--- src/rtl/cnt_pkg.sv ---
// Shared constants and sizing helper for the modulo counter and its prescaler.
package cnt_pkg;

  localparam logic CNT_UP   = 1'b1;
  localparam logic CNT_DOWN = 1'b0;
  localparam logic CNT_WRAP = 1'b0;
  localparam logic CNT_SAT  = 1'b1;

  // Ceiling log2; returns 0 for n <= 1, so callers clamp to a minimum width of 1.
  function automatic int clog2(input longint unsigned n);
    int r;
    r = 0;
    for (int i = 0; i < 64; i++) begin
      if ((64'd1 << i) < n) begin
        r = i + 1;
      end else begin
        r = r;
      end
    end
    return r;
  endfunction

endpackage

--- src/rtl/tick_gen.sv ---
// Prescaler: emits one tick per DIV enabled clocks, freezes while disabled.
module tick_gen
  import cnt_pkg::*;
#(
  parameter int unsigned DIV = 1
) (
  input  logic iClk,
  input  logic iRst_n,
  input  logic iEn,
  input  logic iSync_clr,
  output logic oTick
);

  localparam int unsigned     PW   = (clog2(DIV) < 1) ? 1 : clog2(DIV);
  localparam logic [PW-1:0]   LAST = PW'(DIV - 1);

  logic [PW-1:0] presc_q, presc_d;

  always_comb begin
    presc_d = presc_q;
    if (iSync_clr) begin
      presc_d = {PW{1'b0}};
    end else if (iEn) begin
      if (presc_q == LAST) begin
        presc_d = {PW{1'b0}};
      end else begin
        presc_d = presc_q + PW'(1);
      end
    end else begin
      presc_d = presc_q;
    end
  end

  always_ff @(posedge iClk or negedge iRst_n) begin
    if (!iRst_n) begin
      presc_q <= {PW{1'b0}};
    end else begin
      presc_q <= presc_d;
    end
  end

  assign oTick = iEn & (presc_q == LAST);

endmodule

--- src/rtl/mod_counter_n.sv ---
// Up/down modulo-N counter with prescaler, clear/load, wrap or saturate at range ends,
// and a carry output suitable for cascading digits.
module mod_counter_n
  import cnt_pkg::*;
#(
  parameter int unsigned     WIDTH    = 4,
  parameter longint unsigned MODULO   = 16,
  parameter int unsigned     DIV      = 1,
  parameter bit              SATURATE = 1'b0
) (
  input  logic             iClk,
  input  logic             iRst_n,
  input  logic             iEn,
  input  logic             iUp,
  input  logic             iClr,
  input  logic             iLoad,
  input  logic [WIDTH-1:0] iLoadVal,
  output logic [WIDTH-1:0] oCounter,
  output logic             oCarry,
  output logic             oWrap,
  output logic             oTick
);

  localparam logic [WIDTH-1:0] MAX_V   = WIDTH'(MODULO - 64'd1);
  localparam logic [WIDTH:0]   MOD_EXT = (WIDTH + 1)'(MODULO);

  logic [WIDTH-1:0] cnt_q, cnt_d;
  logic             wrap_q, wrap_d;
  logic             tick_s, term_s;
  logic [WIDTH-1:0] load_val_s;

  // Clear and load both restart the prescaler so the next step is a full period away.
  tick_gen #(.DIV(DIV)) u_tick_gen (
    .iClk      (iClk),
    .iRst_n    (iRst_n),
    .iEn       (iEn),
    .iSync_clr (iClr | iLoad),
    .oTick     (tick_s)
  );

  always_comb begin
    term_s     = (iUp == CNT_UP) ? (cnt_q == MAX_V) : (cnt_q == {WIDTH{1'b0}});
    load_val_s = ({1'b0, iLoadVal} >= MOD_EXT) ? MAX_V : iLoadVal;
  end

  always_comb begin
    cnt_d  = cnt_q;
    wrap_d = 1'b0;
    if (iClr) begin
      cnt_d = {WIDTH{1'b0}};
    end else if (iLoad) begin
      cnt_d = load_val_s;
    end else if (tick_s) begin
      wrap_d = term_s;
      if (term_s) begin
        if (SATURATE == CNT_SAT) begin
          cnt_d = cnt_q;
        end else begin
          cnt_d = (iUp == CNT_UP) ? {WIDTH{1'b0}} : MAX_V;
        end
      end else if (iUp == CNT_UP) begin
        cnt_d = cnt_q + WIDTH'(1);
      end else begin
        cnt_d = cnt_q - WIDTH'(1);
      end
    end else begin
      cnt_d = cnt_q;
    end
  end

  always_ff @(posedge iClk or negedge iRst_n) begin
    if (!iRst_n) begin
      cnt_q  <= {WIDTH{1'b0}};
      wrap_q <= 1'b0;
    end else begin
      cnt_q  <= cnt_d;
      wrap_q <= wrap_d;
    end
  end

  assign oCounter = cnt_q;
  assign oWrap    = wrap_q;
  assign oCarry   = tick_s & term_s;
  assign oTick    = tick_s;

endmodule

--- config.mk ---
export PLATFORM = asap7
export DESIGN_NAME = mod_counter_n
export DESIGN_NICKNAME = d
export VERILOG_FILES = /design/src/rtl/cnt_pkg.sv /design/src/rtl/tick_gen.sv /design/src/rtl/mod_counter_n.sv
export SDC_FILE = /design/constraint.sdc
export NUM_CORES = 1
export LEC_CHECK = 0
export BUFFER_PORTS_ARGS = -buffer_cell BUFx2_ASAP7_75t_R
export CORE_AREA = 1 1 5.1 5.3
export CORNER = WC
export CTS_CLUSTER_DIAMETER = 30
export DETAILED_ROUTE_END_ITERATION = 12
export DIE_AREA = 0 0 6.1 6.3
export GPL_TIMING_DRIVEN = 0
export PLACE_DENSITY_LB_ADDON = 0.15
export SLEW_MARGIN = 20
export SYNTH_ARGS = -nofsm -noshare
export SYNTH_HDL_FRONTEND = slang
export SYNTH_SLANG_ARGS = --single-unit
--- constraint.sdc ---
# times in ps, capacitances in fF
create_clock -name iClk -period 490 [get_ports iClk]
set_input_delay 24.5 -clock iClk [delete_from_list [all_inputs] [get_ports iClk]]
set_output_delay 24.5 -clock iClk [all_outputs]
set_load 3 [all_outputs]
==> flow_metrics.env, run 1 <==
export IMPL_outcome="complete, no violations"
export IMPL_via_count=436
export IMPL_critical_path_required_ps=511
export IMPL_drt_total_wl_um=105
export IMPL_clock_sinks=5
export IMPL_synth_area_leaders="DFFASRHQNx1 (33%), AND2x2 (6.0%), AND5x1 (4.0%)"
export IMPL_avgViaCountPerCell=4.40
export IMPL_fin_setup_tns_ps=0
export IMPL_synth_area_per_cell_um2=0.132
export IMPL_cp_max_fo=4
export IMPL_nNetsFinal=81
export IMPL_die_area_um2=38.4
export IMPL_synth_top_area_share_pct=32.6
export IMPL_multi_input_area_um2=3.11
export IMPL_leakagePower_nw=83.0
export IMPL_grt_max_degree=8
export IMPL_slew_limit_headroom_pct=72.2
export IMPL_critPathCaptureType="flop"
export IMPL_postRouteAntennaNets=0
export IMPL_finalSetupViolCount=0
export IMPL_pwr_share_comb_pct=36.6
export IMPL_final_cell_count_no_fill=99
export IMPL_grt_first_pass_wirelength_um=177
export IMPL_synthTopCellsByCount="DFFASRHQNx1 (5), AND2x2 (4), INVx1 (3), INVx3 (3)"
export IMPL_clock_power_share_pct=34.5
export IMPL_place_congestion=0.492
export IMPL_num_rows=15
export IMPL_syn_area_um2=5.82
export IMPL_drc=0
export IMPL_worstMarginPinSlew_ps=89.1
export IMPL_finalMaxSlewViolations=0
export IMPL_cts_buffers_inserted=3
export IMPL_post_cts_setup_buffers=0
export IMPL_path_cells="INVx3 -> FAx1 -> XOR2x1 -> AND2x2 -> XNOR2x1 -> OA211x2 -> BUFx3"
export IMPL_core_area_um2=16.4
export IMPL_peakVddDrop_uv=807
export IMPL_drv_cap=0
export IMPL_synthToLayoutAreaGrowth_pct=44.4
export IMPL_synth_seq_area_share_pct=32.6
export IMPL_antennaDiodeCount=0
export IMPL_dp_cells=93
export IMPL_finalHoldViolations=0
export IMPL_cp_num_buf_inv=2
export IMPL_hpwl_um=92.3
export IMPL_post_route_period_util_pct=80.8
export IMPL_drt_iter0_drc=5
export IMPL_drive_gt1_share_pct=58.0
export IMPL_skew_ps=2.52
export IMPL_p_sw_w=0.00000954
export IMPL_rsz0062_at_grt="no"
export IMPL_h_tree_depth=1
export IMPL_hp_class="input pin to async pin"
export IMPL_seqPwrFrac_pct=28.9
export IMPL_syn_inst=44
export IMPL_synth_top_cell_by_area="DFFASRHQNx1"
export IMPL_p_int_w=0.0000191
export IMPL_insertion_delay_ps=51
export IMPL_die_height_um=6.30
export IMPL_dr_pass1_iters=3
export IMPL_yosys_cell_count_top_type="DFFASRHQNx1"
export IMPL_clk_pin_slew_ps=18
export IMPL_cts_tree="done"
export IMPL_ys_warn_count=1
export IMPL_regArea_um2=1.90
export IMPL_slowest_stage="DFFASRHQNx1"
export IMPL_synth_distinct_cells=26
export IMPL_fillers=101
export IMPL_arrival_ps=417
export IMPL_ys_flop_type="DFFASRHQNx1"
export IMPL_powerDensity_nw_per_um2=3420
export IMPL_startpoint_type="flop"
export IMPL_die_x_um=6.10
export IMPL_swShare_pct=33.2
export IMPL_crit_type="flop to flop"
export IMPL_hold_ws_ps=11.1
export IMPL_cts_buffer_depth=2
export IMPL_critical_path_max_stage_delay_ps=111
export IMPL_avgRoutedWirePerCell_um=1.06
export IMPL_async_flop_share_pct=100
export IMPL_ys_ff_latch=5
export IMPL_grt_usage_pct=3.82
export IMPL_portBuffers=15
export IMPL_num_io_pins=17
export IMPL_crit_family="flip-flops"
export IMPL_grt_pass1_vias=459
export IMPL_clock_fmax_mhz=2520
export IMPL_grt_ovfl_total=0
export IMPL_initial_core_util_pct=35.5
export IMPL_fin_crit_ps=396
export IMPL_cts_root_buffer="BUFx2"
## path summary, 6_finish.rpt
| path | from | endpoint | slack [ps] | depth (start not counted) |
|---|---|---|---|---|
| min in group iClk | iLoadVal[1] | oCounter[1] | 29 | 3 |
| max in group asynchronous | iRst_n | oCounter[0] | 463 | 3 |
| worst max register to register | oCounter[0] | oCounter[2] | 94 | 7 |
| worst min-delay path | iRst_n | oCounter[2] | 11 | 3 |
| worst max-delay path | oCounter[0] | oCounter[2] | 94 | 7 |
| worst min register to register | oCounter[3] | oCounter[3] | 156 | 2 |
## flip-flops by register name (all words and copies together) (netlist names)
signal	cells
oCounter	4
oWrap	1
## per-layer routing
metal  GRT usage [%]  wire length (um)  vias up
M1                 -                 -      187
M5              3.92                 8        0
M4              1.03                 8        9
M2              7.55                39      218
M7                 0                 0        -
M3              6.51                49       22
M6                 0                 0        0
## metrics by stage
stage / worst slack [ps] / util [%] / area [um2] / total power, W
after floorplan: 103 / - / 5.99 / 0.0000159
after global placement: 91.9 / 48.5 / 7.96 / 0.0000189
after detailed placement: 94.6 / 48.5 / 7.96 / 0.0000188
after CTS: 90.8 / 51.2 / 8.40 / 0.0000290
after global routing: 79.6 / 51.2 / 8.40 / 0.0000298
final: 93.9 / 51.2 / 8.40 / 0.0000287
## cell usage in the layout (no fill, tap or decap), types with 3 or more instances in the layout
cell,instances
AND2x2,4
INVx1,3
INVx3,3
DFFASRHQNx1,5
TIEHIx1,5
BUFx2,22
## worst reg2reg max path: stages (launching register included)
cell	delay (ps)
DFFASRHQNx1	111
INVx3	30
FAx1	50
XOR2x1	42
AND2x2	34
XNOR2x1	31
OA211x2	43
BUFx3	24
## repair_timing
| action | 4_1_cts | 5_1_grt |
|---|---|---|
| resized for setup | 0 | 0 |
| hold buffers | 2 | 0 |
| hold endpoints to repair | 5 | 0 |
## power groups by stage
stage                     clock network, W    logic, W  registers (W)
after floorplan                          0  0.00000762     0.00000827
after global placement                   0   0.0000104     0.00000846
after detailed placement                 0   0.0000104     0.00000845
after CTS                        0.0000101   0.0000106     0.00000833
after global routing             0.0000104   0.0000110     0.00000838
final                           0.00000992   0.0000105     0.00000831
## cells by family (layout without fill, tap and decap cells)
kind of cell,count (synthesis),after routing,share of synthesized area (%)
buffers and inverters,11,32,13.3
xor gates and xnor gates,3,3,8.77
AOI/OAI and AO/OA,7,7,14.8
other,1,5,0.752
and+or+nand+nor,16,16,26.3
adders and majority gates,1,1,3.51
DFF,5,5,32.6
## final cells by class
| cell class | count | share of cell area (%) |
|---|---|---|
| Tie cell | 5 | 2.60 |
| Timing Repair Buffer | 17 | 14.8 |
| Buffer | 3 | 3.30 |
| Sequential cell | 5 | 22.6 |
| Multi-Input combinational cell | 27 | 37.0 |
| Tap cell | 30 | 10.4 |
| Inverter | 8 | 5.90 |
| Clock buffer | 4 | 3.47 |
Power figures use the tool's default switching activity.
==> run 2, diff against run 1 <==
==> constraint.sdc (replaced) <==
# times in ps, capacitances in fF
create_clock -name iClk -period 350 [get_ports iClk]
set_input_delay 17.5 -clock iClk [delete_from_list [all_inputs] [get_ports iClk]]
set_output_delay 17.5 -clock iClk [all_outputs]
set_load 3 [all_outputs]
==> run 2 against run 1 <==
Compared with the run above:
- the run now ends with setup timing unresolved
- worst setup slack lost 100 ps
- sequential share of layout area down 0.68 points
- non-clock buffer count rose by 2
- register-to-register slack worse by 100 ps
- hold slack lost 5.5 ps
- utilization increased by 1.6 points
- largest power group unchanged
==> flow_metrics.env, run 2 (same netlist as run 1, synthesis figures left out) <==
export IMPL_outcome="finished, violations left"
export IMPL_violations="setup timing"
export IMPL_grt_pass1_vias=469
export IMPL_critical_path_max_stage_delay_ps=108
export IMPL_skew_ps=2.31
export IMPL_largest_reg_flops=4
export IMPL_via_count=479
export IMPL_grt_max_degree=8
export IMPL_die_height_um=6.30
export IMPL_post_dp_cell_area_um2=7.96
export IMPL_drive_gt1_share_pct=60.6
export IMPL_p_total_w=0.0000412
export IMPL_cts_buffer_depth=2
export IMPL_avgViaCountPerCell=4.74
export IMPL_post_route_period_util_pct=102
export IMPL_layout_commonest_cell="BUFx2"
export IMPL_dr_pass1_iters=2
export IMPL_peakVddDrop_uv=1340
export IMPL_nNetsFinal=83
export IMPL_grt_usage_pct=4.07
export IMPL_grt_ovfl_total=0
export IMPL_path_cells="INVx3 -> BUFx3 -> AND5x1 -> OA21x2 -> BUFx6f"
export IMPL_die_area_um2=38.4
export IMPL_setup_ws_ps=-8.02
export IMPL_arrival_ps=341
export IMPL_drt_total_wl_um=120
export IMPL_finalMaxSlewViolations=0
export IMPL_cts_root_buffer="BUFx2"
export IMPL_reg2reg_depth=6
export IMPL_slew_limit_headroom_pct=72.3
export IMPL_startpoint_type="flop"
export IMPL_hpwl_um=97.1
export IMPL_hold_ws_ps=5.56
export IMPL_core_area_um2=16.4
export IMPL_layout_common_cells="BUFx2 (23), DFFASRHQNx1 (5), TIEHIx1 (5)"
export IMPL_synthToLayoutAreaGrowth_pct=48.9
export IMPL_hp_class="input pin to async pin"
export IMPL_powerDensity_nw_per_um2=4750
export IMPL_cp_max_fo=3
export IMPL_postRouteAntennaNets=0
export IMPL_num_io_pins=17
export IMPL_initial_core_util_pct=35.5
export IMPL_place_ws_ps=-43.8
export IMPL_finalHoldViolations=0
export IMPL_slowest_stage="DFFASRHQNx1"
export IMPL_grt_first_pass_wirelength_um=189
export IMPL_finalSetupViolCount=3
export IMPL_crit_type="flop to primary output"
export IMPL_die_x_um=6.10
export IMPL_fin_crit_ps=358
export IMPL_fillers=103
export IMPL_antennaDiodeCount=0
export IMPL_cts_tree="done"
export IMPL_critPathCaptureType="primary output"
export IMPL_portBuffers=15
export IMPL_insertion_delay_ps=51
export IMPL_reg2reg_to="oCounter[2]"
export IMPL_clock_fmax_mhz=2790
export IMPL_cts_buffers_inserted=3
export IMPL_r2r_slack_ps=-6
export IMPL_utilization_pct=52.8
export IMPL_place_congestion=0.483
export IMPL_clock_sinks=5
export IMPL_leakagePower_nw=90.5
export IMPL_drt_iter0_drc=3
export IMPL_critical_path_required_ps=333
export IMPL_rsz0062_at_grt="yes"
export IMPL_post_route_cell_area_um2=8.66
export IMPL_clk_pin_slew_ps=17
export IMPL_drv_cap=0
export IMPL_num_rows=15
export IMPL_h_tree_depth=1
export IMPL_drc=0
export IMPL_critical_path_reg2reg_startpoint="oCounter[1]"
export IMPL_avgRoutedWirePerCell_um=1.19
export IMPL_worstMarginPinSlew_ps=88.5
[run 2: cell types whose count changed in the layout (fill, tap and decap cells not counted), sizes merged]
| cell | delta |
|---|---|
| BUF | +2 |
[run 2: repair_timing]
action | in CTS | in global routing
endpoints found under the hold margin | 5 | 0
gates resized for setup | 5 | 0
endpoints found under the setup margin | 3 | 3
pin swaps | 3 | 0
hold buffers | 2 | 0
setup buffers | 3 | 0
[run 2: routing by layer]
layer	vias up	global-route usage, %	wire length (um)
M7	-	0	0
M6	0	0	0
M4	11	1.26	10
M1	192	-	-
M3	29	7.24	56
M5	0	3.92	11
M2	247	7.75	42
[run 2: metrics by stage]
stage / cells / setup TNS [ps]
floorplan: 48 / -45.2
global placement: 93 / -67.4
detailed placement: 93 / -65.8
CTS: 101 / -20.7
global route: 101 / -55.1
finish: 101 / -18.1
[run 2: area by class of cell]
cell class | instances | area, um2 | share of cell area, %
plain buffers | 2 | 0.190 | 2.19
clock buffers | 4 | 0.292 | 3.37
inverters | 8 | 0.496 | 5.72
multi-input cells | 27 | 3.15 | 36.4
flip-flops and latches | 5 | 1.90 | 21.9
well taps | 30 | 0.875 | 10.1
tie cells | 5 | 0.219 | 2.53
repair buffers | 20 | 1.55 | 17.8
[run 2: worst max-delay path by stage]
stage,start,end,slack (ps),depth (start not counted)
after floorplan,oCounter[0],oCounter[2],-34,7
after global placement,oCounter[0],oCounter[2],-46,7
after detailed placement,oCounter[0],oCounter[2],-44,7
after CTS,oCounter[0],oCarry,-10,5
after global routing,oCounter[0],oCarry,-20,5
final,oCounter[0],oCarry,-8,5
[run 2: report_power, final]
part	internal (W)	switching (W)	leakage (nW)
registers	0.0000102	0.00000132	10.3
clock network	0.00000888	0.00000486	3.77
logic	0.00000853	0.00000733	76.4
total	0.0000276	0.0000135	90.5
[run 2: critical path: cells and delay by family, from the launching register on]
family,cells,cell delay [ps]
and+or+nand+nor,1,59
AOI/OAI and AO/OA,1,38
buffers and inverters,3,83
DFF,1,108
